--- src/rtl/truth_table_sequencer.sv ---
// Sweeps {A,B,C} through 000..111, holds each vector for SETTLE_CYCLES, then
// compares the NAND and NOR implementations against the golden truth table.
module truth_table_sequencer #(
  parameter int unsigned SETTLE_CYCLES = 2,
  parameter logic [7:0]  EXPECTED      = 8'hE8
) (
  input  logic       clk,
  input  logic       rst,
  input  logic       start,
  input  logic       abort,
  input  logic       y_nand,
  input  logic       y_nor,
  output logic       A,
  output logic       B,
  output logic       C,
  output logic       busy,
  output logic       done,
  output logic       pass,
  output logic [3:0] mismatch_count,
  output logic [2:0] first_fail_vec,
  output logic       first_fail_valid,
  output logic [1:0] dbg_state_o
);

  typedef enum logic [1:0] {
    IDLE   = 2'd0,
    SETTLE = 2'd1,
    CHECK  = 2'd2,
    DONE   = 2'd3
  } state_t;

  state_t     state_q;
  logic [2:0] vec_q;
  logic [3:0] settle_cnt_q;
  logic [2:0] abc_q;
  logic       busy_q;
  logic       done_q;
  logic       pass_q;
  logic [3:0] mismatch_q;
  logic [2:0] ffv_q;
  logic       ffvalid_q;
  logic       vec_fail;

  assign vec_fail = (y_nand != EXPECTED[vec_q]) || (y_nor != EXPECTED[vec_q]);

  // Outputs are loaded together with the state transition, so A/B/C always
  // track vec while busy and read 000 in IDLE and DONE.
  always_ff @(posedge clk) begin
    if (rst || abort) begin
      state_q      <= IDLE;
      vec_q        <= 3'd0;
      settle_cnt_q <= 4'd0;
      abc_q        <= 3'd0;
      busy_q       <= 1'b0;
      done_q       <= 1'b0;
      pass_q       <= 1'b0;
      mismatch_q   <= 4'd0;
      ffv_q        <= 3'd0;
      ffvalid_q    <= 1'b0;
    end else begin
      case (state_q)
        IDLE, DONE: begin
          if (start) begin
            state_q      <= SETTLE;
            vec_q        <= 3'd0;
            settle_cnt_q <= 4'd0;
            abc_q        <= 3'd0;
            busy_q       <= 1'b1;
            done_q       <= 1'b0;
            pass_q       <= 1'b0;
            mismatch_q   <= 4'd0;
            ffv_q        <= 3'd0;
            ffvalid_q    <= 1'b0;
          end
        end
        SETTLE: begin
          settle_cnt_q <= settle_cnt_q + 4'd1;
          if (settle_cnt_q == 4'(SETTLE_CYCLES - 1)) begin
            state_q <= CHECK;
          end
        end
        CHECK: begin
          if (vec_fail) begin
            if (mismatch_q < 4'd8) begin
              mismatch_q <= mismatch_q + 4'd1;
            end
            if (!ffvalid_q) begin
              ffv_q     <= vec_q;
              ffvalid_q <= 1'b1;
            end
          end
          if (vec_q != 3'd7) begin
            state_q      <= SETTLE;
            vec_q        <= vec_q + 3'd1;
            abc_q        <= vec_q + 3'd1;
            settle_cnt_q <= 4'd0;
          end else begin
            // Last vector's verdict is folded in here since mismatch_q updates this same edge.
            state_q <= DONE;
            abc_q   <= 3'd0;
            busy_q  <= 1'b0;
            done_q  <= 1'b1;
            pass_q  <= (mismatch_q == 4'd0) && !vec_fail;
          end
        end
        default: state_q <= IDLE;
      endcase
    end
  end

  assign {A, B, C}        = abc_q;
  assign busy             = busy_q;
  assign done             = done_q;
  assign pass             = pass_q;
  assign mismatch_count   = mismatch_q;
  assign first_fail_vec   = ffv_q;
  assign first_fail_valid = ffvalid_q;
  assign dbg_state_o      = state_q;

endmodule

--- config.mk ---
export PLATFORM = ihp-sg13g2
export DESIGN_NAME = truth_table_sequencer
export DESIGN_NICKNAME = d
export VERILOG_FILES = /design/src/rtl/truth_table_sequencer.sv
export SDC_FILE = /design/constraint.sdc
export NUM_CORES = 1
export LEC_CHECK = 0
export ABC_AREA = 1
export BUFFER_PORTS_ARGS = -buffer_cell sg13g2_buf_2
export CAP_MARGIN = 20
export CORE_MARGIN = 22
export CORE_UTILIZATION = 55
export DETAILED_ROUTE_END_ITERATION = 10
export PLACE_DENSITY_LB_ADDON = 0.08
export SLEW_MARGIN = 20
export SYNTH_ARGS = -nofsm -noshare
export SYNTH_HDL_FRONTEND = slang
export SYNTH_SLANG_ARGS = --single-unit
--- constraint.sdc ---
create_clock -name clk -period 1.15 [get_ports clk]
set_input_delay 0.115 -clock clk [delete_from_list [all_inputs] [get_ports clk]]
set_output_delay 0.115 -clock clk [all_outputs]
set_load 0.1 [all_outputs]
# Yosys cells after proc, flatten, opt, wreduce, memory -nomap -nowiden
# Memory sizes are Yosys's and may differ from the RTL's. A register that Yosys moved wholly into a read port is not among the register bits.
# Cells that the tools add are included.
# totals
wordCells	77
in_bits	6
mem_count	1
ff_bits	23
romBits	8
out_inout_bits	16
# op_classes
n_addsub	3
n_eq_ne	14
n_reduce_logical	16
n_lt_le_gt_ge	2
n_mux	31
# memory_table
name	words	word_bits	rd	rd_ports_with_merged_regs	wr	line	rtl
(name not given)	8	1	1	1	0	44	assign vec_fail = (y_nand != EXPECTED[vec_q]) || (y_nor != EXPECTED[vec_q]);
# op_table
cell	count
3-bit 2-to-1 mux	7
3-bit one-hot mux with 2 select lines	3
4-bit 2-to-1 mux	4
2-bit inequality test, second input constant	7
4-bit one-hot mux with 3 select lines	1
3-bit AND reduction	3
4-bit by 1-bit adder with 4-bit output, second input constant	2
1-bit one-hot mux with 2 select lines	4
4-bit one-hot mux with 2 select lines	1
4-bit AND reduction	2
1-bit 2-to-1 mux	7
2-bit 2-to-1 mux	3
2-bit one-hot mux with 3 select lines	1
2-bit AND reduction	3
2-bit equality test, second input constant	2
4-bit by 1-bit equality test with 1-bit output, second input constant	1
4-bit logical NOT	1
3-bit by 4-bit < comparator with 1-bit output, second input constant	1
4-bit < comparator, second input constant	1
3-bit by 1-bit adder with 3-bit output, second input constant	1
3-bit inequality test, second input constant	1
2-bit by 1-bit equality test with 1-bit output, second input constant	1
2-bit logical NOT	1
1-bit logical OR	2
5 further kinds	6

# Logic depth before layout (Yosys ltp)
# Gate-level depths: netlist of the first run.
# depth
ltp_word	8
mapped_depth	9
depth_no_buf	9

# Worst setup path before layout of the first run
# Ideal clock, no wire load.
# synth_path
path_type	flip-flop to flip-flop
from	reg state_q[1] (netlist: dbg_state_o[1])
to	reg with a tool-made name
synth_period_minus_slack_ns	1.319
arrival_time_ns	1.198
setup_slack_ns	-0.169
required_ns	1.029
path_buffers	1
stages_incl_launch_ff	10
setup_time_ns	0.121
path_cell_list	dfrbpq_1 inv_1 nor2_1 buf_8 nand2_1 a21oi_1 a21oi_1 nand2_1 nand2_1 nor2_1
# synth_lines
element	line	rtl
start, declared	32	state_t state_q;
start signal, assigned	50	state_q <= IDLE;
start signal, assigned	64	state_q <= SETTLE;
start signal, assigned	79	state_q <= CHECK;

# Worst setup path in the final report of the first run
# layout_path
from	reg vec_q[0]
to	reg settle_cnt_q[2]
# layout_between
elab_chain_cells	3
# layout_rtl
element	line	rtl
start, declared	33	logic [2:0] vec_q;
start signal, assigned	94	vec_q <= vec_q + 3'd1;
3-bit inequality test	92	if (vec_q != 3'd7) begin
2-bit inequality test (no line)	n/a	
2-bit AND reduction (no line)	n/a	
end signal, assigned	77	settle_cnt_q <= settle_cnt_q + 4'd1;
end, declared	34	logic [3:0] settle_cnt_q;
# Every way passes these cells.
# A chain may end at the register's enable or synchronous reset.

==> flow_metrics.py, run 1 <==
metrics = {
    "route": {
        "drtAntennaViolNets": 0,
        "drc": 0,
        "wire_per_inst_um": 18.8,
        "drt_first_pass_iters": 4,
        "wl_um": 4060,
        "viasPerCell": 5.35,
        "drt-initial-drc-count": 45,
        "vias": 1156,
    },
    "timing": {
        "fin_crit_sh_pct": 91.2,
        "min_period_ps": 1050,
        "tns_ps": 0,
        "slew_viol_final": 0,
        "relSlewSlack_pct": 91.1,
        "finClkSkew_ps": 6.38,
        "rsz0062_at_grt": "no",
        "drv_fanout": 0,
        "setup_viol": 0,
        "timing.fmax_ghz": 0.953,
        "tightestPinTransition_ps": 223,
        "hold_viol_final": 0,
    },
    "placed_design": {
        "dpl.hpwl_um": 3270,
        "port_buffers": 21,
        "gp_congestion": 0.487,
    },
    "global_route": {
        "grtUsagemetal2_pct": 14.1,
        "grt_pass1_vias": 1176,
        "grt_remaining_overflow": 0,
        "grtUsageTotal_pct": 5.08,
        "grt_max_degree": 9,
        "top_usage_layer": "Metal2",
        "gr-usage-metal4_pct": 0,
        "grt_antenna_before_repair": 0,
        "grt.metal3_usage_pct": 7.10,
        "grt_pass1_wl_um": 6700,
    },
    "setup_path": {
        "crit_arrival_ps": 1130,
        "critPathMostFrequentCell": "nand2_1",
        "crit_fanout": 4,
        "crit_family": "simple AND/OR/NAND/NOR gates",
        "path_buf_inv": 1,
        "critical_path.startpoint_type": "register",
        "rr_worst_depth": 8,
        "r2r-end": "settle_cnt_q[2]",
        "cp_cell_sequence": "nand2_1 -> nor2_1 -> nand2_1 -> buf_1 -> nand2_1 -> nor2_1 -> a21oi_1 -> nor3_1",
        "cp_slowest_cell": "dfrbpq_1",
        "critPathRequiredTime_ps": 1230,
        "regToRegSetupSlack_ps": 100,
        "r2r-start": "vec_q[0]",
        "end_kind": "register",
        "path_class": "reg2reg",
        "worst_path_largest_cell_delay_ps": 230,
    },
    "cells_and_area": {
        "antenna_cells": 0,
        "final_common_cell": "nand2_1",
        "nNetsFinal": 222,
        "fill_cells": 202,
        "drive_gt1_share_pct": 17.6,
        "final_util_pct": 70.3,
        "areaGrowthSynthToFinish_pct": 18.9,
        "final_cell_mix": "39 x nand2_1, 28 x buf_2, 24 x tiehi",
    },
    "pwr": {
        "total_power_mw": 1.58,
        "p_leak_nw": 81.1,
        "ir_worst_vdd_v": 0.00513,
        "power_density_mw_per_mm2": 577,
    },
    "cts": {
        "clkTransAtPathRegs_ps": 70,
        "postCtsHoldBufs": 0,
        "cts_tree": "done",
        "cts_root_buffer": "buf_2",
        "numClockSinks": 24,
        "numCtsBuffers": 5,
        "clock_latency_ps": 200,
        "htreeDepth": 2,
        "cts.path.max_buffers": 2,
    },
    "min_path": {
        "min_path_cells": 4,
        "hp-class": "in2reg",
        "min_from": "abort",
        "holdPathEnd": "busy",
    },
    "yosys": {
        "netlist_area_mm2": 0.00230,
        "synth_ff_type": "dfrbpq_1",
        "syn_inst": 162,
        "yosys_warnings": 1,
        "syn-mean-instance-area_um2": 14.2,
        "yosys_register_bits": 24,
        "seq_area_frac_synth_pct": 51.1,
        "yosysUniqueCellTypes": 20,
    },
    "floorplan": {
        "start_util_pct": 59.1,
        "die_y_um": 109,
        "placementRows": 16,
        "die_x_um": 109,
        "nWellTaps": 0,
        "ios": 22,
        "fp.coreArea_mm2": 0.00389,
        "dieArea_mm2": 0.0118,
    },
    "run_status": {
        "outcome": "complete, no violations",
    },
    "run": {
        "max_cap_violations": 0,
    },
}
-- Yosys cell counts, types with 4 or more instances --
cell	n	area, µm²
a21oi_1	22	200
dfrbpq_1	24	1180
inv_1	19	103
nand2_1	40	290
nand2b_1	4	36.3
nand3_1	7	63.5
nand4_1	6	65.3
nor2_1	15	109
nor3_1	5	45.4
o21ai_1	5	45.4
-- worst max-delay path by stage --
stage / start / endpoint / slack (ps) / cells past startpoint
4_1_cts: dbg_state_o[1] / first_fail_vec[2] / 60 / 7
3_5_place_dp: dbg_state_o[1] / first_fail_vec[2] / 70 / 7
6_report: vec_q[0] / settle_cnt_q[2] / 100 / 8
5_1_grt: dbg_state_o[1] / register / 0.7 / 8
2_1_floorplan: dbg_state_o[1] / register / 20 / 9
3_3_place_gp: dbg_state_o[1] / first_fail_vec[2] / 140 / 7
-- worst min-delay path, cell delays in order --
cell and delay [ps]:
buf_2 50, nor2_1 40, inv_1 90, a21oi_1 50
-- kinds of logic (layout without fill, tap and decap cells) --
group / after synthesis / count (layout) / share of synthesized area [%]
AOI/OAI and AO/OA: 29 / 29 / 11.9
xor gates and xnor gates: 1 / 1 / 0.631
buffers and inverters: 24 / 55 / 6.86
DFF: 24 / 24 / 51.1
other: 1 / 24 / 0.315
and+or+nand+nor: 83 / 83 / 29.2
-- flip-flops by register name, indices dropped and copies added, names as in the netlist, named ones only --
name / flops
mismatch_count: 4
settle_cnt_q: 4
abc_q: 3
first_fail_vec: 3
vec_q: 3
dbg_state_o: 2
busy: 1
done: 1
first_fail_valid: 1
pass: 1
-- layout make-up --
| class | count | area, µm² | share of cell area, % |
|---|---|---|---|
| Clock buffer | 7 | 59.9 | 2.19 |
| Inverter | 21 | 118 | 4.31 |
| Multi-Input combinational cell | 113 | 967 | 35.3 |
| Sequential cell | 24 | 1180 | 43.1 |
| Tie cell | 24 | 174 | 6.37 |
| Timing Repair Buffer | 27 | 238 | 8.69 |
-- through the flow --
stage / hold slack [ps] / instances / instance area [µm²] / worst slack (ps)
3_5_place_dp: 279 / 209 / 2670 / 73.9
6_report: 185 / 216 / 2740 / 101
3_3_place_gp: 277 / 209 / 2670 / 143
4_1_cts: 178 / 216 / 2730 / 55.5
5_1_grt: 185 / 216 / 2740 / 0.730
2_1_floorplan: 259 / 185 / 2470 / 18.9
-- repair_timing --
action | in CTS | in global routing
setup buffers | 0 | 0
resized for setup | 0 | 2
endpoints found under the setup margin | 0 | 10
-- where the power goes --
group / total, mW / switching (mW) / internal [mW]
Clock: 0.271 / 0.165 / 0.106
Combinational: 0.159 / 0.121 / 0.0385
Sequential: 1.15 / 0.00775 / 1.14
-- metal layers --
| metal | vias up | wire (µm) |
|---|---|---|
| Metal1 | 624 | - |
| Metal4 | 0 | 162 |
| Metal2 | 489 | 2270 |
| Metal3 | 43 | 1620 |
| Metal5 | - | 0 |
(Power assumes the default switching activity.)
==> run 2: changes to the inputs <==
--- a/config.mk
+++ b/config.mk
@@ -9,7 +9,7 @@
 export BUFFER_PORTS_ARGS = -buffer_cell sg13g2_buf_2
 export CAP_MARGIN = 20
 export CORE_MARGIN = 22
-export CORE_UTILIZATION = 55
+export CORE_UTILIZATION = 40
 export DETAILED_ROUTE_END_ITERATION = 10
 export PLACE_DENSITY_LB_ADDON = 0.08
 export SLEW_MARGIN = 20
==> flow_metrics.py, run 2 (synthesis results as in run 1) <==
metrics = {
    "run_status": {
        "outcome": "complete, no violations",
    },
    "cts": {
        "numCtsBuffers": 5,
        "cts_tree": "done",
        "htreeDepth": 2,
        "cts.path.max_buffers": 2,
        "clock_latency_ps": 190,
        "numClockSinks": 24,
        "postCtsHoldBufs": 0,
        "clkTransAtPathRegs_ps": 50,
        "cts_root_buffer": "buf_4",
    },
    "pwr": {
        "power_density_mw_per_mm2": 600,
        "seq_power_share_pct": 68.6,
        "p_sw_share_pct": 18.2,
        "p_int_mw": 1.38,
        "p_leak_nw": 169,
        "p_switching_mw": 0.306,
        "power.share.clock_pct": 21.9,
        "p_comb_share_pct": 9.5,
        "ir_worst_vdd_v": 0.00832,
    },
    "cells_and_area": {
        "design_area_mm2": 0.00280,
        "antenna_cells": 0,
        "areaGrowthSynthToFinish_pct": 21.8,
        "drive_gt1_share_pct": 17.2,
        "fill_cells": 330,
        "nNetsFinal": 226,
        "multiInputGateArea_um2": 973,
        "final_cell_mix": "39 x nand2_1, 24 x tiehi, 22 x dfrbpq_1, 22 x buf_2, 21 x a21oi_1",
        "finalNonFillerCells": 221,
        "final_util_pct": 51.8,
        "layout.area.seq_mm2": 0.00118,
        "final_common_cell": "nand2_1",
    },
    "route": {
        "metal2_length_um": 2230,
        "wire_per_inst_um": 17.8,
        "wl_um": 3920,
        "viasPerCell": 5.09,
        "vias": 1125,
        "route.metal4.wl_um": 63,
        "route.metal3.wl_um": 1630,
        "drt_first_pass_iters": 4,
        "drtAntennaViolNets": 0,
        "drt-initial-drc-count": 28,
        "drc": 0,
    },
    "setup_path": {
        "cp_cell_sequence": "inv_2 -> nand2_2 -> a21oi_2 -> buf_1 -> inv_2 -> a21oi_2 -> a21oi_1 -> nor2_1",
        "cp_slowest_cell": "dfrbpq_2",
        "rr_worst_depth": 8,
        "path_class": "reg2reg",
        "crit_family": "compound AO/OA/AOI/OAI gates",
        "end_kind": "register",
        "critPathRequiredTime_ps": 1220,
        "r2r-end": "first_fail_vec[2]",
        "worst_path_largest_cell_delay_ps": 210,
        "crit_arrival_ps": 1090,
        "critical_path.startpoint_type": "register",
        "crit_fanout": 5,
        "r2r-start": "dbg_state_o[0]",
        "regToRegSetupSlack_ps": 130,
        "path_buf_inv": 3,
    },
    "run": {
        "max_cap_violations": 0,
    },
    "timing": {
        "tns_ps": 0,
        "slew_viol_final": 0,
        "tightestPinTransition_ps": 240,
        "setup_viol": 0,
        "relSlewSlack_pct": 90.4,
        "fin_crit_sh_pct": 88.5,
        "drv_fanout": 0,
        "rsz0062_at_grt": "no",
        "hold_ws_ps": 174,
        "hold_viol_final": 0,
        "finClkSkew_ps": 3.31,
        "min_period_ps": 1020,
        "timing.fmax_ghz": 0.982,
    },
    "floorplan": {
        "fp.coreArea_mm2": 0.00541,
        "dieArea_mm2": 0.0144,
        "die_x_um": 120,
        "start_util_pct": 42.5,
        "placementRows": 19,
        "nWellTaps": 0,
        "ios": 22,
        "die_y_um": 120,
    },
    "global_route": {
        "grt_pass1_wl_um": 6400,
        "grtUsageTotal_pct": 4.07,
        "grt_pass1_vias": 1095,
        "grt_antenna_before_repair": 0,
        "grt_remaining_overflow": 0,
        "grt_max_degree": 9,
    },
    "min_path": {
        "min_path_cells": 4,
        "min_from": "abort",
        "holdPathEnd": "pass",
        "hp-class": "in2reg",
    },
    "placed_design": {
        "port_buffers": 21,
        "placedCellCount": 211,
        "dpl-instance-area_mm2": 0.00268,
        "dpl.hpwl_um": 3220,
        "gp_congestion": 0.471,
    },
}
[run 2: cell count changes in the layout (fill, tap and decap cells not counted), sizes merged]
cell | previous run | this run
buf | 34 | 39
[run 2: tightest hold or removal path, cell delays in order]
cell and delay [ps]:
buf_2 50, nor2_1 80, o21ai_1 60, a21oi_1 30
[run 2: repair_timing]
action                                  in CTS  in global routing
setup buffers                                0                  2
gates resized for setup                      0                  4
endpoints found under the setup margin       0                  6
[run 2: power groups by stage]
stage	clock network (mW)	logic, mW	registers (mW)
after detailed placement	0	0.157	1.17
after CTS	0.381	0.158	1.15
final	0.368	0.160	1.15
after global routing	0.408	0.177	1.15
after floorplan	0	0.0751	1.22
after global placement	0	0.157	1.17
[run 2: area by class of cell]
cell class	count	area share [%]
sequential	24	42.1
tie	24	6.21
clock buffer	8	3.37
inverter	21	4.21
multi-input combinational	113	34.7
timing repair buffer	31	9.45
[run 2: worst max path at each step]
stage                   startpoint                 to  slack, ps  depth (start not counted)
finish              dbg_state_o[0]  first_fail_vec[2]        130                          8
global route              vec_q[0]           register          8                          8
CTS                 dbg_state_o[1]           register         70                          9
detailed placement  dbg_state_o[1]           register         80                          9
global placement    dbg_state_o[1]           register         80                          9
floorplan           dbg_state_o[1]           register         20                          9
[run 2: layer usage]
layer | GRT usage [%] | part of all wire (%) | up-vias
Metal3 | 6.20 | 42 | 17
Metal2 | 10.7 | 57 | 467
Metal5 | 0 | 0 | -
Metal1 | - | - | 641
Metal4 | 0 | 1.6 | 0
[run 2: stage by stage]
step	total power [mW]	worst slack, ps
4_1_cts	1.69	66.7
2_1_floorplan	1.29	18.9
5_1_grt	1.74	8.18
3_3_place_gp	1.33	76.0
3_5_place_dp	1.33	82.5
6_report	1.68	132
==> run 3: changes to the inputs <==
--- a/config.mk
+++ b/config.mk
@@ -9,7 +9,7 @@
 export BUFFER_PORTS_ARGS = -buffer_cell sg13g2_buf_2
 export CAP_MARGIN = 20
 export CORE_MARGIN = 22
-export CORE_UTILIZATION = 40
+export CORE_UTILIZATION = 56
 export DETAILED_ROUTE_END_ITERATION = 10
 export PLACE_DENSITY_LB_ADDON = 0.08
 export SLEW_MARGIN = 20
==> flow_metrics.py, run 3 (synthesis results as in run 1) <==
metrics = {
    "placed_design": {
        "dpl.hpwl_um": 3330,
        "place_ws_ps": 18.2,
        "port_buffers": 21,
        "gp_congestion": 0.497,
    },
    "timing": {
        "tns_ps": 0,
        "min_period_ps": 1070,
        "setup_viol": 0,
        "relSlewSlack_pct": 91.2,
        "tightestPinTransition_ps": 222,
        "fin_crit_sh_pct": 93.0,
        "setup_ws_ps": 80.2,
        "timing.fmax_ghz": 0.935,
        "finClkSkew_ps": 5.62,
        "slew_viol_final": 0,
        "drv_fanout": 0,
        "hold_viol_final": 0,
    },
    "floorplan": {
        "nWellTaps": 0,
        "dieArea_mm2": 0.0117,
        "ios": 22,
        "die_x_um": 108,
        "start_util_pct": 59.6,
        "die_y_um": 108,
        "fp.coreArea_mm2": 0.00386,
        "placementRows": 16,
    },
    "global_route": {
        "grt_max_degree": 9,
        "grt_remaining_overflow": 0,
        "grt_pass1_wl_um": 6580,
        "grt_antenna_before_repair": 0,
        "grtUsageTotal_pct": 4.97,
        "grt_pass1_vias": 1149,
    },
    "setup_path": {
        "end_kind": "register",
        "crit_arrival_ps": 1170,
        "regToRegSetupSlack_ps": 80,
        "crit_start": "dbg_state_o[0]",
        "critical_path.startpoint_type": "register",
        "r2r-start": "dbg_state_o[0]",
        "critPathRequiredTime_ps": 1250,
        "crit_fanout": 7,
        "rr_worst_depth": 8,
        "path_class": "reg2reg",
    },
    "route": {
        "wl_um": 4110,
        "viasPerCell": 5.35,
        "drt_first_pass_iters": 4,
        "wire_per_inst_um": 18.9,
        "drt-initial-drc-count": 88,
        "drtAntennaViolNets": 0,
        "vias": 1161,
        "drc": 0,
    },
    "pwr": {
        "seq_power_share_pct": 72.2,
        "ir_worst_vdd_v": 0.00500,
        "p_int_mw": 1.28,
        "p_leak_nw": 76.5,
        "power_density_mw_per_mm2": 578,
        "p_comb_share_pct": 10.2,
        "power.share.clock_pct": 17.7,
        "p_switching_mw": 0.304,
        "p_sw_share_pct": 19.2,
    },
    "cts": {
        "htreeDepth": 2,
        "cts.path.max_buffers": 2,
        "cts_tree": "done",
        "numClockSinks": 24,
        "cts_root_buffer": "buf_2",
        "clock_latency_ps": 200,
        "numCtsBuffers": 5,
        "clkTransAtPathRegs_ps": 70,
    },
    "cells_and_area": {
        "drive_gt1_share_pct": 18.0,
        "nNetsFinal": 223,
        "final_cell_mix": "37 x nand2_1, 27 x buf_2, 24 x tiehi",
        "antenna_cells": 0,
        "final_common_cell": "nand2_1",
        "fill_cells": 214,
        "areaGrowthSynthToFinish_pct": 19.5,
    },
    "run_status": {
        "outcome": "complete, no violations",
    },
    "run": {
        "max_cap_violations": 0,
    },
    "min_path": {
        "hp-class": "in2reg",
    },
}
-- run 3: worst min-delay path by stage --
stage | startpoint | end | slack [ps] | cells after the start
after floorplan | abort | settle_cnt_q[3] | 260 | 3
after global placement | first_fail_vec[0] | first_fail_vec[0] | 280 | 2
after detailed placement | first_fail_vec[2] | first_fail_vec[2] | 280 | 2
after CTS | abort | first_fail_valid | 190 | 4
after global routing | abort | pass | 190 | 5
final | abort | first_fail_valid | 190 | 4
-- run 3: timing repair --
item / in CTS / in global routing
gates resized for setup: 2 / 3
setup buffers: 0 / 1
hold buffers: 0 / 0
pin swaps: 0 / 1
setup endpoints to repair: 1 / 13
-- run 3: power by group through the flow --
stage               combinational, mW  clock, mW  sequential, mW
floorplan                      0.0751          0            1.22
global placement                0.154          0            1.17
detailed placement              0.158          0            1.17
CTS                             0.159      0.290            1.15
global route                    0.177      0.325            1.14
finish                          0.162      0.281            1.15
-- run 3: cell type report --
type	instances	area, µm²	share of cell area (%)
timing repair buffer	28	243	8.84
multi-input combinational	113	974	35.4
tie	24	174	6.34
inverter	21	118	4.29
clock buffer	7	59.9	2.18
sequential	24	1180	42.9
-- run 3: metrics by stage --
| step | instances | cell area [µm²] | utilization [%] | power, mW | hold WS (ps) |
|---|---|---|---|---|---|
| final | 217 | 2750 | 71.2 | 1.59 | 193 |
| after floorplan | 185 | 2470 | - | 1.29 | 259 |
| after detailed placement | 209 | 2670 | 69.0 | 1.33 | 279 |
| after CTS | 216 | 2730 | 70.8 | 1.59 | 186 |
| after global routing | 217 | 2750 | 71.2 | 1.65 | 190 |
| after global placement | 209 | 2670 | 69.0 | 1.32 | 278 |
-- run 3: layer usage --
layer	track usage (%)	routed length, µm	vias to the layer above	share of wire [%]
Metal2	13.7	2300	505	56
Metal3	7.04	1650	25	40
Metal5	0	0	-	0
Metal1	-	-	631	-
Metal4	0	147	0	3.6
-- run 3: worst max-delay path: stages, from the launching register on --
cell,delay [ps]
dfrbpq_2,220
inv_2,40
nand2_2,90
a21oi_2,180
nand2_2,140
a21oi_1,130
nand2_1,70
nand2_1,50
nor2_1,40
